===== src/rtl/edge_row_scanner.sv =====
// edge_row_scanner
//   Horizontal-gradient edge finder on a grey pixel stream. For each of
//   NUM_ROWS programmable rows it records the x-positions of accepted edges
//   into a show-ahead FIFO read out over a valid/ready port.
//
// Ports
//   clk, reset_n         pixel clock, asynchronous active-low reset
//   sop                  start of frame pulse: latches row_sel/threshold,
//                        clears per-frame state and flushes the FIFO
//   in_valid, x, y, grey pixel stream
//   row_sel, threshold   row targets (row i at [i*COORD_W +: COORD_W]) and
//                        gradient threshold, sampled on sop
//   edge_pix             overlay: all-ones where the gradient exceeds threshold
//   out_valid/out_ready  FIFO head handshake; out_x/out_row carry the head
//   row_count            accepted edges per row (8 bits per row)
//   overflow             sticky: an accepted edge was dropped
module edge_row_scanner #(
    parameter int PIX_W      = 8,
    parameter int COORD_W    = 11,
    parameter int NUM_ROWS   = 2,
    parameter int TAP_DIST   = 2,
    parameter int MIN_GAP    = 3,
    parameter int X_MIN      = 31,
    parameter int X_MAX      = 609,
    parameter int MAX_EDGES  = 30,
    parameter int FIFO_DEPTH = 32
) (
    input  logic                          clk,
    input  logic                          reset_n,
    input  logic                          sop,
    input  logic                          in_valid,
    input  logic [COORD_W-1:0]            x,
    input  logic [COORD_W-1:0]            y,
    input  logic [PIX_W-1:0]              grey,
    input  logic [NUM_ROWS*COORD_W-1:0]   row_sel,
    input  logic [PIX_W-1:0]              threshold,
    output logic [PIX_W-1:0]              edge_pix,
    output logic                          out_valid,
    input  logic                          out_ready,
    output logic [COORD_W-1:0]            out_x,
    output logic [$clog2(NUM_ROWS):0]     out_row,
    output logic [NUM_ROWS*8-1:0]         row_count,
    output logic                          overflow
);

    localparam int ROW_W = $clog2(NUM_ROWS) + 1;
    localparam int AW    = $clog2(FIFO_DEPTH);
    localparam int ENT_W = ROW_W + COORD_W;

    localparam logic [COORD_W-1:0]        X_MIN_C     = COORD_W'(X_MIN);
    localparam logic [COORD_W-1:0]        X_MAX_C     = COORD_W'(X_MAX);
    localparam logic signed [COORD_W+1:0] MIN_GAP_C   = (COORD_W+2)'(MIN_GAP);
    localparam logic [7:0]                MAX_EDGES_C = 8'(MAX_EDGES);

    // frame configuration
    logic [NUM_ROWS*COORD_W-1:0] row_sel_q, row_sel_d;
    logic [PIX_W-1:0]            thr_q, thr_d;

    // stage 1: grey delay line plus the coordinates of its newest sample
    logic [PIX_W-1:0]   dly_q [TAP_DIST+1];
    logic [PIX_W-1:0]   dly_d [TAP_DIST+1];
    logic               v1_q, v1_d;
    logic [COORD_W-1:0] x1_q, x1_d, y1_q, y1_d;

    // stage 2: gradient decision
    logic               v2_q, v2_d;
    logic               hit2_q, hit2_d;
    logic [COORD_W-1:0] x2_q, x2_d, y2_q, y2_d;

    // per-row scan state
    logic [COORD_W-1:0]  prev_q [NUM_ROWS];
    logic [COORD_W-1:0]  prev_d [NUM_ROWS];
    logic [NUM_ROWS-1:0] seen_q, seen_d;
    logic [7:0]          cnt_q [NUM_ROWS];
    logic [7:0]          cnt_d [NUM_ROWS];
    logic                ovf_q, ovf_d;

    // output FIFO; pointers carry one extra wrap bit
    logic [ENT_W-1:0]   mem_q [FIFO_DEPTH];
    logic [AW:0]        wr_q, wr_d, rd_q, rd_d;
    logic [COORD_W-1:0] out_x_q, out_x_d;
    logic [ROW_W-1:0]   out_row_q, out_row_d;

    // combinational helpers
    logic signed [PIX_W:0]     diff, grad;
    logic                      hit_now;
    logic [NUM_ROWS-1:0]       row_hit;
    logic                      matched;
    logic [ROW_W-1:0]          row_idx;
    logic [COORD_W-1:0]        sel_prev;
    logic                      sel_seen;
    logic [7:0]                sel_cnt;
    logic signed [COORD_W+1:0] gap;
    logic                      in_window, considered, accept;
    logic                      fifo_empty, fifo_full, push, pop;
    logic [ENT_W-1:0]          push_data;
    logic [AW:0]               rd_nxt;

    assign diff    = $signed({1'b0, dly_q[0]}) - $signed({1'b0, dly_q[TAP_DIST]});
    assign grad    = diff[PIX_W] ? -diff : diff;
    assign hit_now = grad > $signed({1'b0, thr_q});

    // Lowest-index row wins when several targets share the same y.
    always_comb begin
        row_hit  = '0;
        matched  = 1'b0;
        row_idx  = '0;
        sel_prev = '0;
        sel_seen = 1'b0;
        sel_cnt  = '0;
        for (int i = 0; i < NUM_ROWS; i++) begin
            if (!matched && row_sel_q[i*COORD_W +: COORD_W] == y2_q) begin
                row_hit[i] = 1'b1;
                matched    = 1'b1;
                row_idx    = ROW_W'(i);
            end
        end
        for (int i = 0; i < NUM_ROWS; i++) begin
            if (row_hit[i]) begin
                sel_prev = prev_q[i];
                sel_seen = seen_q[i];
                sel_cnt  = cnt_q[i];
            end
        end
    end

    assign in_window  = (x2_q >= X_MIN_C) && (x2_q <= X_MAX_C);
    assign considered = v2_q && hit2_q && matched && in_window;
    assign gap        = $signed({2'b00, x2_q}) - $signed({2'b00, sel_prev});
    assign accept     = !sel_seen || (gap >= MIN_GAP_C);

    assign fifo_empty = (wr_q == rd_q);
    assign fifo_full  = (wr_q[AW] != rd_q[AW]) && (wr_q[AW-1:0] == rd_q[AW-1:0]);
    assign out_valid  = !fifo_empty;
    assign pop        = out_valid && out_ready;
    assign push_data  = {row_idx, x2_q};

    always_comb begin
        row_sel_d = row_sel_q;
        thr_d     = thr_q;
        dly_d     = dly_q;
        v1_d      = in_valid;
        x1_d      = x1_q;
        y1_d      = y1_q;
        v2_d      = v1_q;
        hit2_d    = hit2_q;
        x2_d      = x2_q;
        y2_d      = y2_q;
        prev_d    = prev_q;
        seen_d    = seen_q;
        cnt_d     = cnt_q;
        ovf_d     = ovf_q;
        wr_d      = wr_q;
        rd_d      = rd_q;
        out_x_d   = out_x_q;
        out_row_d = out_row_q;
        push      = 1'b0;
        rd_nxt    = rd_q;

        if (sop) begin
            row_sel_d = row_sel;
            thr_d     = threshold;
            for (int k = 0; k <= TAP_DIST; k++) dly_d[k] = '0;
            v1_d   = 1'b0;
            v2_d   = 1'b0;
            hit2_d = 1'b0;
            for (int i = 0; i < NUM_ROWS; i++) begin
                prev_d[i] = '0;
                cnt_d[i]  = '0;
            end
            seen_d = '0;
            ovf_d  = 1'b0;
            wr_d   = '0;
            rd_d   = '0;
        end else begin
            if (in_valid) begin
                for (int k = TAP_DIST; k > 0; k--)
                    dly_d[k] = (x == '0) ? '0 : dly_q[k-1];
                dly_d[0] = grey;
                x1_d     = x;
                y1_d     = y;
            end

            // stage 2 only moves on real samples so hit/x/y stay aligned
            if (v1_q) begin
                hit2_d = hit_now;
                x2_d   = x1_q;
                y2_d   = y1_q;
            end

            if (considered) begin
                for (int i = 0; i < NUM_ROWS; i++) begin
                    if (row_hit[i]) begin
                        prev_d[i] = x2_q;
                        seen_d[i] = 1'b1;
                        if (accept) begin
                            if (sel_cnt == MAX_EDGES_C) begin
                                ovf_d = 1'b1;
                            end else begin
                                cnt_d[i] = sel_cnt + 8'd1;
                                // a FIFO-full drop still counts as accepted
                                if (fifo_full && !pop) ovf_d = 1'b1;
                                else                   push  = 1'b1;
                            end
                        end
                    end
                end
            end

            if (push) wr_d = wr_q + 1'b1;
            if (pop)  rd_d = rd_q + 1'b1;
            rd_nxt = rd_d;

            // Registered head: hold the last value when the FIFO goes empty.
            if (wr_q != rd_nxt) begin
                {out_row_d, out_x_d} = mem_q[rd_nxt[AW-1:0]];
            end else if (push) begin
                {out_row_d, out_x_d} = push_data;
            end
        end
    end

    always_ff @(posedge clk or negedge reset_n) begin
        if (!reset_n) begin
            row_sel_q <= '0;
            thr_q     <= '0;
            for (int k = 0; k <= TAP_DIST; k++) dly_q[k] <= '0;
            v1_q      <= 1'b0;
            x1_q      <= '0;
            y1_q      <= '0;
            v2_q      <= 1'b0;
            hit2_q    <= 1'b0;
            x2_q      <= '0;
            y2_q      <= '0;
            for (int i = 0; i < NUM_ROWS; i++) begin
                prev_q[i] <= '0;
                cnt_q[i]  <= '0;
            end
            seen_q    <= '0;
            ovf_q     <= 1'b0;
            wr_q      <= '0;
            rd_q      <= '0;
            out_x_q   <= '0;
            out_row_q <= '0;
        end else begin
            row_sel_q <= row_sel_d;
            thr_q     <= thr_d;
            dly_q     <= dly_d;
            v1_q      <= v1_d;
            x1_q      <= x1_d;
            y1_q      <= y1_d;
            v2_q      <= v2_d;
            hit2_q    <= hit2_d;
            x2_q      <= x2_d;
            y2_q      <= y2_d;
            prev_q    <= prev_d;
            seen_q    <= seen_d;
            cnt_q     <= cnt_d;
            ovf_q     <= ovf_d;
            wr_q      <= wr_d;
            rd_q      <= rd_d;
            out_x_q   <= out_x_d;
            out_row_q <= out_row_d;
        end
    end

    always_ff @(posedge clk or negedge reset_n) begin
        if (!reset_n) begin
            for (int j = 0; j < FIFO_DEPTH; j++) mem_q[j] <= '0;
        end else if (push) begin
            mem_q[wr_q[AW-1:0]] <= push_data;
        end
    end

    assign edge_pix = hit2_q ? '1 : '0;
    assign out_x    = out_x_q;
    assign out_row  = out_row_q;
    assign overflow = ovf_q;

    for (genvar gi = 0; gi < NUM_ROWS; gi++) begin : g_cnt
        assign row_count[gi*8 +: 8] = cnt_q[gi];
    end

endmodule


===== config.mk =====
export PLATFORM = asap7
export DESIGN_NAME = edge_row_scanner
export DESIGN_NICKNAME = d
export VERILOG_FILES = /design/src/rtl/edge_row_scanner.sv
export SDC_FILE = /design/constraint.sdc
export NUM_CORES = 1
export LEC_CHECK = 0
export BUFFER_PORTS_ARGS = -buffer_cell BUFx2_ASAP7_75t_R
export CAP_MARGIN = 20
export CELL_PAD_IN_SITES_DETAIL_PLACEMENT = 1
export CELL_PAD_IN_SITES_GLOBAL_PLACEMENT = 1
export CORE_ASPECT_RATIO = 0.9
export CORE_MARGIN = 1
export CORE_UTILIZATION = 50
export CORNER = WC
export CTS_BUF_LIST = BUFx4_ASAP7_75t_R BUFx8_ASAP7_75t_R BUFx16f_ASAP7_75t_R
export CTS_CLUSTER_SIZE = 28
export DETAILED_ROUTE_END_ITERATION = 8
export MAX_ROUTING_LAYER = M5
export PLACE_DENSITY_LB_ADDON = 0.1
export SLEW_MARGIN = 10
export SYNTH_ARGS = -nofsm -noshare
export SYNTH_HDL_FRONTEND = slang
export SYNTH_SLANG_ARGS = --single-unit

===== constraint.sdc =====
# times in ps, capacitances in fF
create_clock -name clk -period 1340 [get_ports clk]
set_input_delay 67 -clock clk [delete_from_list [all_inputs] [get_ports clk]]
set_output_delay 67 -clock clk [all_outputs]
set_load 0.5 [all_outputs]

# Word level (Yosys, flattened, before mapping)
# Cells that the tools add are included.
# W data, S select, Z words.
[word_totals]
register_bits = 583
latchBits = 0
ramBits = 0
mem_bits_ro = 0
out_inout_bits = 39
word_cells = 179
memories = 0
[op_classes]
addsub = 6
mul = 0
div = 0
n_lt_le_gt_ge = 7
n_eq_ne = 8
n_shift = 0
n_mux = 70
n_bitwise = 3
n_reduce_logical = 30
[op_table]
columns = ["op", "count"]
rows = [
  ["$bwmux W416", 1],
  ["$mux W8", 9],
  ["$mux W11", 6],
  ["$bmux W13 S5", 1],
  ["$demux W13 S5", 1],
  ["$mux W24", 2],
  ["$mux W22", 2],
  ["$mux W13", 3],
  ["$mux W1", 33],
  ["$mux W16", 2],
  ["$mux W6", 5],
  ["$eq A11 B11 Y1", 2],
  ["$reduce_bool A2 Y1", 8],
  ["$add A6 B1 Y6 const B", 2],
  ["$ge A12 B3 Y1 const B", 1],
  ["$ge A6 B6 Y1 const B", 2],
  ["$not A5 Y6", 2],
  ["$sub A11 B11 Y12", 1],
  ["$ge A11 B5 Y1 const B", 1],
  ["$le A11 B10 Y1 const B", 1],
  ["$logic_not A11 Y1", 1],
  ["$reduce_and A2 Y1", 5],
  ["$gt A9 B9 Y1", 1],
  ["$logic_and A1 B1 Y1", 9],
  ["16 further kinds", 23],
]

# Logic depth before layout (Yosys ltp)
# Gate-level depths: netlist (run 1).
[depth]
depth_word = 19
mapped_depth = 22

# Worst setup path before layout (run 1)
# No wires, ideal clock.
[synth_path]
path_type = "reg-to-reg"
start = "register dly_q[17] (netlist bit)"
end = "register hit2_q"
arrival_ps = 982.1
required_ps = 1328.8
slack_ps = 346.8
stages_incl_launch_ff = 22
synth_period_minus_slack_ps = 993.2
path_cell_list = "DFFASRHQNx1 -> INVx1 -> FAx1 -> FAx1 -> INVx1 -> FAx1 -> INVx1 -> FAx1 -> FAx1 -> MAJx2 -> MAJx2 -> AO22x1 -> AO32x1 -> MAJx2 -> OA21x2 -> AO221x1 -> OA21x2 -> MAJx2 -> MAJx2 -> MAJx2 -> OA211x2 -> BUFx2"
[synth_via]
elab_chain_len = 6
[synth_rtl]
columns = ["element", "line_no", "text"]
rows = [
  ["from (decl)", "60", "logic [PIX_W-1:0] dly_q [TAP_DIST+1];"],
  ["from (signal assigned)", "248", "dly_q <= dly_d;"],
  ["$sub A8 B8 Y9 (*)", "99", "assign diff = $signed({1'b0, dly_q[0]}) - $signed({1'b0, dly_q[TAP_DIST]});"],
  ["$neg A9 Y9", "100", "assign grad = diff[PIX_W] ? -diff : diff;"],
  ["$mux W9 (*)", "100", ""],
  ["$gt A9 B9 Y1 (*)", "101", "assign hit_now = grad > $signed({1'b0, thr_q});"],
  ["$mux W1 (*)", "185", "if (v1_q) begin"],
  ["$mux W1 (*)", "160", "if (sop) begin"],
  ["to (signal assigned)", "253", "hit2_q <= hit2_d;"],
  ["to (decl)", "67", "logic hit2_q, hit2_d;"],
]
# Mark *: on every way between the ends. The rest lies on a longest branch, timed or not. The select of a mux whose other input is x is not followed.
# A chain may end at the register's enable or synchronous reset.

# Final worst setup path (run 1)
[layout_path]
start = "register y2_q[8]"
end = "register mem_q[319] (netlist bit)"
[layout_via]
elab_chain_len = 18
[layout_rtl]
columns = ["element", "line_no", "text"]
rows = [
  ["from (decl)", "68", "logic [COORD_W-1:0] x2_q, x2_d, y2_q, y2_d;"],
  ["from (signal assigned)", "255", "y2_q <= y2_d;"],
  ["$eq A11 B11 Y1", "112", "if (!matched && row_sel_q[i*COORD_W +: COORD_W] == y2_q) begin"],
  ["$mux W1", "112", ""],
  ["$logic_not A1 Y1", "112", ""],
  ["$logic_and A1 B1 Y1", "112", ""],
  ["$mux W1", "112", ""],
  ["$mux W11", "119", "if (row_hit[i]) begin"],
  ["$sub A11 B11 Y12", "129", "assign gap = $signed({2'b00, x2_q}) - $signed({2'b00, sel_prev});"],
  ["$ge A12 B3 Y1", "130", "assign accept = !sel_seen || (gap >= MIN_GAP_C);"],
  ["$logic_or A1 B1 Y1", "130", ""],
  ["$mux W1", "196", "if (accept) begin"],
  ["$mux W1", "193", "if (row_hit[i]) begin"],
  ["$mux W1", "202", "if (fifo_full && !pop) ovf_d = 1'b1;"],
  ["$mux W1", "197", "if (sel_cnt == MAX_EDGES_C) begin"],
  ["$mux W1", "196", ""],
  ["$mux W1", "193", ""],
  ["$mux W1 (*)", "191", "if (considered) begin"],
  ["$mux W1 (*) (2 in series)", "160", ""],
  ["to (signal, indexed assignment)", "271", "mem_q[wr_q[AW-1:0]] <= push_data;"],
  ["to (decl)", "79", "logic [ENT_W-1:0] mem_q [FIFO_DEPTH];"],
]
# Marks and branches as above.

==> results of run 1 <==
## Yosys cell counts, types with 17 or more instances
cell / instances / area [um^2]
INVx1: 90 / 3.94
NOR2x1: 118 / 10.3
OA21x2: 367 / 37.5
XNOR2x2: 51 / 8.18
OA211x2: 130 / 15.2
AND4x1: 20 / 2.04
XOR2x2: 24 / 3.85
NAND2x1: 91 / 7.96
AND2x2: 369 / 32.3
AND3x1: 84 / 7.35
BUFx3: 35 / 3.06
AOI21x1: 353 / 41.2
BUFx2: 302 / 22.0
OR4x1: 24 / 2.45
AO21x1: 192 / 16.8
DFFASRHQNx1: 550 / 208
OR3x1: 214 / 18.7
OAI22x1: 17 / 2.48
OAI21x1: 45 / 5.25
## area by class of cell
type | instances | area share, %
clock buffer | 46 | 2.44
clock inverter | 14 | 0.245
inverter | 90 | 0.787
multi-input combinational | 2195 | 44.5
sequential | 550 | 41.2
tap | 266 | 1.53
tie | 551 | 4.77
timing repair buffer | 290 | 4.50
## path summary, 6_finish.rpt
kind	from	endpoint	slack, ps	cells after the start
worst min-delay path	reset_n	dly_q[9]$_DFFE_PN0P_	9	3
worst max register to register	y2_q[8]$_DFFE_PN0P_	mem_q[319]$_DFFE_PN0P_	160	16
max in group asynchronous	reset_n	out_row[0]$_DFFE_PN0P_	1043	4
worst min register to register	dly_q[15]$_DFFE_PN0P_	dly_q[7]$_DFFE_PN0P_	82	1
worst max-delay path	y2_q[8]$_DFFE_PN0P_	mem_q[319]$_DFFE_PN0P_	160	16
min in group clk	sop	seen_q[0]$_DFFE_PN0P_	9	3
## through the flow
stage / instances / area, um^2 / setup slack [ps] / hold WS (ps) / utilization (%)
final: 4002 / 506 / 160 / 8.79 / 55.2
after global routing: 4002 / 506 / 130 / 1.23 / 55.2
after CTS: 4000 / 505 / 187 / 0.247 / 55.1
after detailed placement: 3816 / 483 / 202 / 85.5 / 52.7
after global placement: 3816 / 483 / 220 / 84.6 / 52.7
after floorplan: 3724 / 487 / 347 / 38.8 / -
## critical path, cell delays in order, from the launching register on
cell	delay, ps
DFFASRHQNx1	120
XNOR2x2	55
AND4x1	85
AND3x1	139
BUFx3	89
OA33x2	58
AND4x1	64
AND2x2	38
AOI211x1	22
AO221x1	53
AND4x1	37
NAND2x2	33
AOI221x1	56
BUFx6f	62
BUFx2	99
OA21x2	52
AOI21x1	19
## cell families after synthesis
group | Yosys count | share of synthesized area [%]
adders and majority gates | 17 | 0.561
xor gates and xnor gates | 75 | 2.60
other | 2 | 0.0189
DFF | 550 | 45.1
and+or+nand+nor | 945 | 18.1
buffers and inverters | 428 | 6.29
AOI/OAI and AO/OA | 1158 | 27.3
## power breakdown
part           switching [W]  internal, W
sequential         0.0000109     0.000322
combinational      0.0000762    0.0000394
clock               0.000141     0.000155
total               0.000228     0.000516
## state kept, by name, indices dropped and copies added (netlist names), 2 cells and up
register,flops
dly_q,24
mem_q,384
out_x,11
prev_q,22
rd_q,6
row_count,16
row_sel_q,22
seen_q,2
thr_q,8
wr_q,6
x1_q,11
x2_q,11
y1_q,11
y2_q,11
## metal layers
layer / up-vias / global-route usage [%]
M1: 11500 / -
M2: 19700 / 34.7
M3: 2209 / 28.0
M4: 187 / 2.91
M5: 0 / 1.85
M6: 0 / -
M7: - / -
==> metrics.cfg, run 1 <==
[cells_and_area]
layout.nets = 3782
multiInputGateArea_um2 = 225
drive_gt1_share_pct = 35.9
layout_common_cells = DFFASRHQNx1 (550), TIEHIx1 (550), AND2x2 (369), OA21x2 (367), AOI21x1 (353)
area_growth_pct = 9.29
fillCellCount = 6175
seqCellArea_um2 = 208
diodes = 0

[detailed_routing]
drtPass1Iterations = 4
m3_length_mm = 6.11
top_layer_used = M5
wl_per_cell_um = 3.07
post-route-drc-count = 0
post_drt_via_cell_ratio = 8.39
wl_m2_mm = 4.59
drt_wl_total_mm = 12.3
drtIter0Drc = 777
dr_total_vias = 33600
dr_wl_m4_mm = 1.40
drt.antenna.violating_nets = 0

[setup_path]
critPathLaunchType = flop
path_max_fanout = 52
arrival_ps = 1268
critical_path_class = reg -> reg
worstPathRequired_ps = 1429
endpoint_kind = flop

[synthesis]
synthFlopType = DFFASRHQNx1
synth_area_per_cell_um2 = 0.146
synth_area_um2 = 463
yosysWarnings = 1
postSynth.asyncResetShare_pct = 100
syn_inst = 3175
ys_seq_area_share_pct = 45.1
synth_cell_types = 42
ys_seq_elements = 550

[cts]
cts_buffers = 34
cts_tree = done
cts-hold-fix-buffers = 124
cts-root-buf = BUFx8
cts_setup_buffers = 0
numClockSinks = 550
worstSkewPairLatency_ps = 137
clk_pin_slew_ps = 25
cts_max_level = 2
clockBufferDepth = 3

[sta]
finalSetupViolCount = 0
layout_min_cycle_time_ps = 1180
tightest_slew_ps = 282
fin_crit_sh_pct = 88.1
rsz0062_at_grt = false
max_freq_ghz = 0.848
drv_slew = 0
hold_viol_final = 0
timing.slew.headroom_pct = 12.0
skew_ps = 15.3
fin_tns_setup_ps = 0

[place]
dp_hpwl_mm = 7.92
place.gp.congestion = 0.655
port_buffers = 102

[hold_path]
hp-class = in -> async

[floorplanning]
dieArea_um2 = 1050
die_x_um = 34.1
rows = 106
ioPinCount = 104
start_util_pct = 50.5
design.core.area_um2 = 916
die_y_um = 30.9

[global_route]
track_usage_pct = 17.9
grt_max_degree = 89
globalRouteOverflowTotal = 0
grt_pass1_wl_mm = 18.3
grt_pass1_vias = 30600

[outcome]
outcome = finished clean

[pwr]
power_density_nw_per_um2 = 1480
finalPower_w = 0.000751
cellLeakagePower_nw = 6050
peakVddDrop_mv = 1.15

[run]
drv_cap = 0

Note: power is estimated with default switching activity, not from simulation.
==> run 2: changes to the inputs <==
--- a/config.mk
+++ b/config.mk
@@ -5,17 +5,17 @@
 export SDC_FILE = /design/constraint.sdc
 export NUM_CORES = 1
 export LEC_CHECK = 0
-export BUFFER_PORTS_ARGS = -buffer_cell BUFx2_ASAP7_75t_R
 export CAP_MARGIN = 20
 export CELL_PAD_IN_SITES_DETAIL_PLACEMENT = 1
 export CELL_PAD_IN_SITES_GLOBAL_PLACEMENT = 1
 export CORE_ASPECT_RATIO = 0.9
-export CORE_MARGIN = 1
 export CORE_UTILIZATION = 50
 export CORNER = WC
 export CTS_BUF_LIST = BUFx4_ASAP7_75t_R BUFx8_ASAP7_75t_R BUFx16f_ASAP7_75t_R
 export CTS_CLUSTER_SIZE = 28
 export DETAILED_ROUTE_END_ITERATION = 8
+export DONT_BUFFER_PORTS = 1
+export GPL_ROUTABILITY_DRIVEN = 1
 export MAX_ROUTING_LAYER = M5
 export PLACE_DENSITY_LB_ADDON = 0.1
 export SLEW_MARGIN = 10
==> run 2 against run 1 <==
Sequential cell count did not move. Register-to-register slack improved by 5 ps. Final area fell by 0.14%. Largest cell class unchanged. Die area did not move. Sequential share of layout area rose by 0.056 points. Clock skew rose by 0.60 ps. Core utilization fell by 0.075 points. Critical path type unchanged. Via count rose by 0.48%. Critical endpoint is now mem_q[208]$_DFFE_PN0P_.
==> metrics.cfg, run 2 (same netlist as run 1, synthesis figures left out) <==
[outcome]
outcome = finished clean

[setup_path]
critPathLaunchType = flop
worst-path-buf-inv = 2
worstPathRequired_ps = 1429
cpMaxStageDelayCell = NOR2x1
arrival_ps = 1264
cpLargestDelayFamily = simple AND/OR/NAND/NOR gates
critical_path_class = reg -> reg
path_cells = XOR2x2 -> OR4x1 -> OR3x1 -> BUFx2 -> AO221x1 -> OA21x2 -> MAJx2 -> OA21x2 -> XOR2x2 -> AND4x1 -> NAND2x2 -> AOI221x1 -> BUFx3 -> NOR2x1 -> AOI21x1
path_max_fanout = 37
endpoint_kind = flop
r2r_slack_ps = 165
slowest_delay_ps = 132

[sta]
fin_crit_sh_pct = 87.7
fin_tns_setup_ps = 0
tightest_slew_ps = 286
drv_slew = 0
finalSetupViolCount = 0
layout_min_cycle_time_ps = 1175
skew_ps = 15.9
postLayoutSetupSlackWorst_ps = 165
hold_viol_final = 0
max_freq_ghz = 0.851
timing.slew.headroom_pct = 10.6
rsz0062_at_grt = false

[cts]
numClockSinks = 550
clk_pin_slew_ps = 31
clockBufferDepth = 3
cts_buffers = 34
cts_max_level = 2
cts_tree = done
worstSkewPairLatency_ps = 138
cts-root-buf = BUFx8

[cells_and_area]
area_growth_pct = 9.14
largest_register_ffs = 384
utilization_pct = 55.1
drive_gt1_share_pct = 35.2
regMostFlops = mem_q
layout_common_cells = DFFASRHQNx1 (550), TIEHIx1 (550), AND2x2 (369), OA21x2 (367), AOI21x1 (353)
top_regs = mem_q (384), dly_q (24)
diodes = 0
layout.nets = 3741

[floorplanning]
design.core.area_um2 = 916
ioPinCount = 104
start_util_pct = 50.5
die_y_um = 30.9
die_x_um = 34.1
rows = 106
dieArea_um2 = 1050

[pwr]
cellLeakagePower_nw = 6050
peakVddDrop_mv = 1.04
power_density_nw_per_um2 = 1490

[place]
port_buffers = 0
dp_hpwl_mm = 7.81
place_ws_ps = 198
place.gp.congestion = 0.629

[global_route]
grt_max_degree = 187
track_usage_pct = 18.5
globalRouteOverflowTotal = 0
grt_pass1_vias = 30600
grt_pass1_wl_mm = 18.8

[detailed_routing]
dr_total_vias = 33700
drtIter0Drc = 880
wl_per_cell_um = 3.21
post-route-drc-count = 0
drt_wl_total_mm = 12.7
m3_length_mm = 6.28
wl_m2_mm = 4.69
dr_wl_m4_mm = 1.48
drt.antenna.violating_nets = 0
post_drt_via_cell_ratio = 8.51
top_layer_used = M5
drtPass1Iterations = 4

[hold_path]
hp-class = in -> reg

[run]
drv_cap = 0

## run 2: cell count changes in the layout (fill, tap and decap cells not counted), sizes merged
| cell | delta |
|---|---|
| INV | -4 |
| BUF | -37 |
## run 2: worst register-to-register path, stage by stage (launching register included)
cell and delay [ps]:
DFFASRHQNx1 127, XOR2x2 62, OR4x1 76, OR3x1 91, BUFx2 72, AO221x1 68, OA21x2 37, MAJx2 52
OA21x2 44, XOR2x2 49, AND4x1 60, NAND2x2 27, AOI221x1 75, BUFx3 109, NOR2x1 142, AOI21x1 38
## run 2: final timing paths
path / from / endpoint / cells after the start
min: row_sel[21] / row_sel_q[21]$_DFFE_PN0P_ / 4
min in group asynchronous: reset_n / dly_q[9]$_DFFE_PN0P_ / 5
max reg2reg: y2_q[2]$_DFFE_PN0P_ / mem_q[208]$_DFFE_PN0P_ / 15
max in group asynchronous: reset_n / mem_q[98]$_DFFE_PN0P_ / 8
max: y2_q[2]$_DFFE_PN0P_ / mem_q[208]$_DFFE_PN0P_ / 15
min reg2reg: dly_q[11]$_DFFE_PN0P_ / dly_q[3]$_DFFE_PN0P_ / 1
## run 2: routing by layer
metal | GRT usage (%) | vias to the layer above
M1 | - | 11400
M2 | 35.4 | 19900
M3 | 28.8 | 2224
M4 | 3.46 | 207
M5 | 2.03 | 0
M6 | - | 0
M7 | - | -
## run 2: what timing repair did
item / CTS / global route
hold endpoints to repair: 280 / 0
setup buffers: 0 / 0
hold buffers: 191 / 0
## run 2: layout make-up
class / instances / area (um^2)
Tap cell: 266 / 7.76
Fill cell: 6028 / 412
Tie cell: 551 / 24.1
Sequential cell: 550 / 208
Clock buffer: 50 / 12.7
Timing Repair Buffer: 249 / 22.2
Inverter: 90 / 3.97
Clock inverter: 10 / 0.816
Multi-Input combinational cell: 2195 / 225
## run 2: report_power, final
part | switching, W | internal [W] | leakage, nW
logic | 0.0000786 | 0.0000419 | 4210
registers | 0.00000966 | 0.000322 | 1560
clock network | 0.000138 | 0.000156 | 281
total | 0.000226 | 0.000520 | 6050
## run 2: through the flow
| stage | power (W) | area (um^2) | instances | hold WS [ps] |
|---|---|---|---|---|
| after floorplan | 0.000428 | 487 | 3724 | 38.8 |
| after global placement | 0.000447 | 475 | 3706 | 40.2 |
| after detailed placement | 0.000449 | 475 | 3706 | 40.0 |
| after CTS | 0.000750 | 503 | 3957 | 0.0921 |
| after global routing | 0.000771 | 505 | 3961 | 0.917 |
| final | 0.000752 | 505 | 3961 | 9.47 |
==> run 3: changes to the inputs <==
--- a/config.mk
+++ b/config.mk
@@ -18,6 +18,7 @@
 export GPL_ROUTABILITY_DRIVEN = 1
 export MAX_ROUTING_LAYER = M5
 export PLACE_DENSITY_LB_ADDON = 0.1
+export RECOVER_POWER = 100
 export SLEW_MARGIN = 10
 export SYNTH_ARGS = -nofsm -noshare
 export SYNTH_HDL_FRONTEND = slang
==> run 3 against run 2 <==
The run now ends with capacitance limit, slew limit unresolved. Sequential power about the same. Power barely moved. Non-clock buffer count stayed put. Final area shrank 0.42%. Clock-buffer cell count did not move. First-iteration DRC count grew 5.6%. Critical path type unchanged.
==> metrics.cfg, run 3 (same netlist as run 1, synthesis figures left out) <==
[detailed_routing]
drt.antenna.violating_nets = 0
drt_wl_total_mm = 12.7
drtPass1Iterations = 4
post-route-drc-count = 0
dr_total_vias = 33900
wl_per_cell_um = 3.21
post_drt_via_cell_ratio = 8.57
drtIter0Drc = 929

[pwr]
cellLeakagePower_nw = 5990
power_density_nw_per_um2 = 1500
peakVddDrop_mv = 1.04

[floorplanning]
design.core.area_um2 = 916
ioPinCount = 104
dieArea_um2 = 1050
die_x_um = 34.1
start_util_pct = 50.5
die_y_um = 30.9
rows = 106

[setup_path]
cpLargestDelayFamily = simple AND/OR/NAND/NOR gates
path_cells = XNOR2x2 -> AND5x1 -> NAND2x1 -> NAND2x1 -> XNOR2x2 -> BUFx2 -> AND2x2 -> OR3x1 -> OA211x2 -> OR3x1 -> AND3x1 -> OR4x1 -> OAI21x1 -> OR3x1
path_common_cell = OR3x1
cpMaxStageDelayCell = BUFx2
critical_path_class = reg -> reg
path_max_fanout = 89
slowest_delay_ps = 199
worst-path-buf-inv = 1
worstPathRequired_ps = 1439
critPathLaunchType = flop
endpoint_kind = flop
arrival_ps = 1332

[cts]
clk_pin_slew_ps = 30
cts-root-buf = BUFx8
cts_max_level = 2
worstSkewPairLatency_ps = 138
cts_setup_buffers = 0
cts_tree = done
cts_buffers = 34
numClockSinks = 550
clockBufferDepth = 3

[cells_and_area]
top_regs = mem_q (384), dly_q (24)
multiInputGateArea_um2 = 225
layout.nets = 3741
drive_gt1_share_pct = 35.1
finalNonFillerCells = 3961
seqCellArea_um2 = 208
largest_register_ffs = 384
layout_common_cells = DFFASRHQNx1 (550), TIEHIx1 (550), AND2x2 (369), OA21x2 (367), AOI21x1 (353)
area_growth_pct = 8.68
diodes = 0
fillCellCount = 6037
regMostFlops = mem_q

[sta]
max_freq_ghz = 0.811
layout_min_cycle_time_ps = 1233
tightest_slew_ps = 1085
rsz0062_at_grt = false
drv_slew = 558
fin_crit_sh_pct = 92.0
timing.slew.headroom_pct = -239
finalSetupViolCount = 0
hold_viol_final = 0
fin_tns_setup_ps = 0
skew_ps = 16.0

[global_route]
grt_pass1_vias = 30600
globalRouteOverflowTotal = 0
track_usage_pct = 18.5
grt_max_degree = 187
grt_pass1_wl_mm = 18.8

[place]
place.gp.congestion = 0.629
port_buffers = 0
dp_hpwl_mm = 7.81
dp_cells = 3706

[outcome]
failed_checks = capacitance limit, slew limit
outcome = finished with violations

[hold_path]
hp-class = in -> reg

[run]
drv_cap = 1

run 3: cell types whose count changed in the layout (fill, tap and decap cells not counted):
cell     previous run  this run
BUFx5               9         7
BUFx8              15        14
BUFx3               6         3
NAND2x2             1         0
NAND2x1            91        92
INVx1              88        90
BUFx6f             12         7
BUFx2             214       229
INVx2               6         4
BUFx24              7         3
run 3: worst paths after layout:
path | slack [ps] | to | start | cells past startpoint
setup / recovery | 107 | out_x[4]$_DFFE_PN0P_ | wr_q[3]$_DFFE_PN0P_ | 14
hold / removal | 10 | row_sel_q[21]$_DFFE_PN0P_ | row_sel[21] | 4
setup reg to reg | 107 | out_x[4]$_DFFE_PN0P_ | wr_q[3]$_DFFE_PN0P_ | 14
hold reg to reg | 83 | dly_q[3]$_DFFE_PN0P_ | dly_q[11]$_DFFE_PN0P_ | 1
max in group asynchronous | 148 | mem_q[74]$_DFFE_PN0P_ | reset_n | 8
min in group asynchronous | 96 | dly_q[9]$_DFFE_PN0P_ | reset_n | 5
run 3: where the power goes:
part	leakage, nW	switching (W)	internal, W
logic	4150	0.0000786	0.0000413
clock network	281	0.000138	0.000156
registers	1560	0.00000967	0.000323
run 3: area by class of cell:
class | instances | area share, %
Multi-Input combinational cell | 2195 | 44.7
Tie cell | 551 | 4.79
Clock buffer | 50 | 2.52
Timing Repair Buffer | 249 | 4.00
Sequential cell | 550 | 41.5
Tap cell | 266 | 1.54
Inverter | 90 | 0.783
Clock inverter | 10 | 0.162
run 3: layer usage:
metal  global-route usage [%]  vias to the layer above  wire [um]
M7                          -                        -          0
M6                          -                        0          0
M5                       2.03                        0        254
M4                       3.46                      202       1480
M3                       28.8                     2297       6290
M2                       35.4                    20100       4700
M1                          -                    11400          -
run 3: timing repair:
action / CTS / global route
hold endpoints to repair: 280 / 0
setup endpoints to repair: 0 / 0
hold buffers: 191 / 0
run 3: worst min-delay path, cell delays in order:
cell,delay (ps)
BUFx2,23
BUFx2,28
AO21x1,29
BUFx2,27
run 3: per-stage QoR:
step           worst slack (ps)  hold slack (ps)  power (W)  cell area (um^2)  utilization (%)
2_1_floorplan               347             38.8   0.000428               487                -
3_3_place_gp                219             40.2   0.000447               475             51.9
3_5_place_dp                198             40.0   0.000449               475             51.9
4_1_cts                     187           0.0921   0.000750               503             54.9
5_1_grt                    80.9            0.917   0.000771               503             54.9
6_report                    107             9.69   0.000753               503             54.9
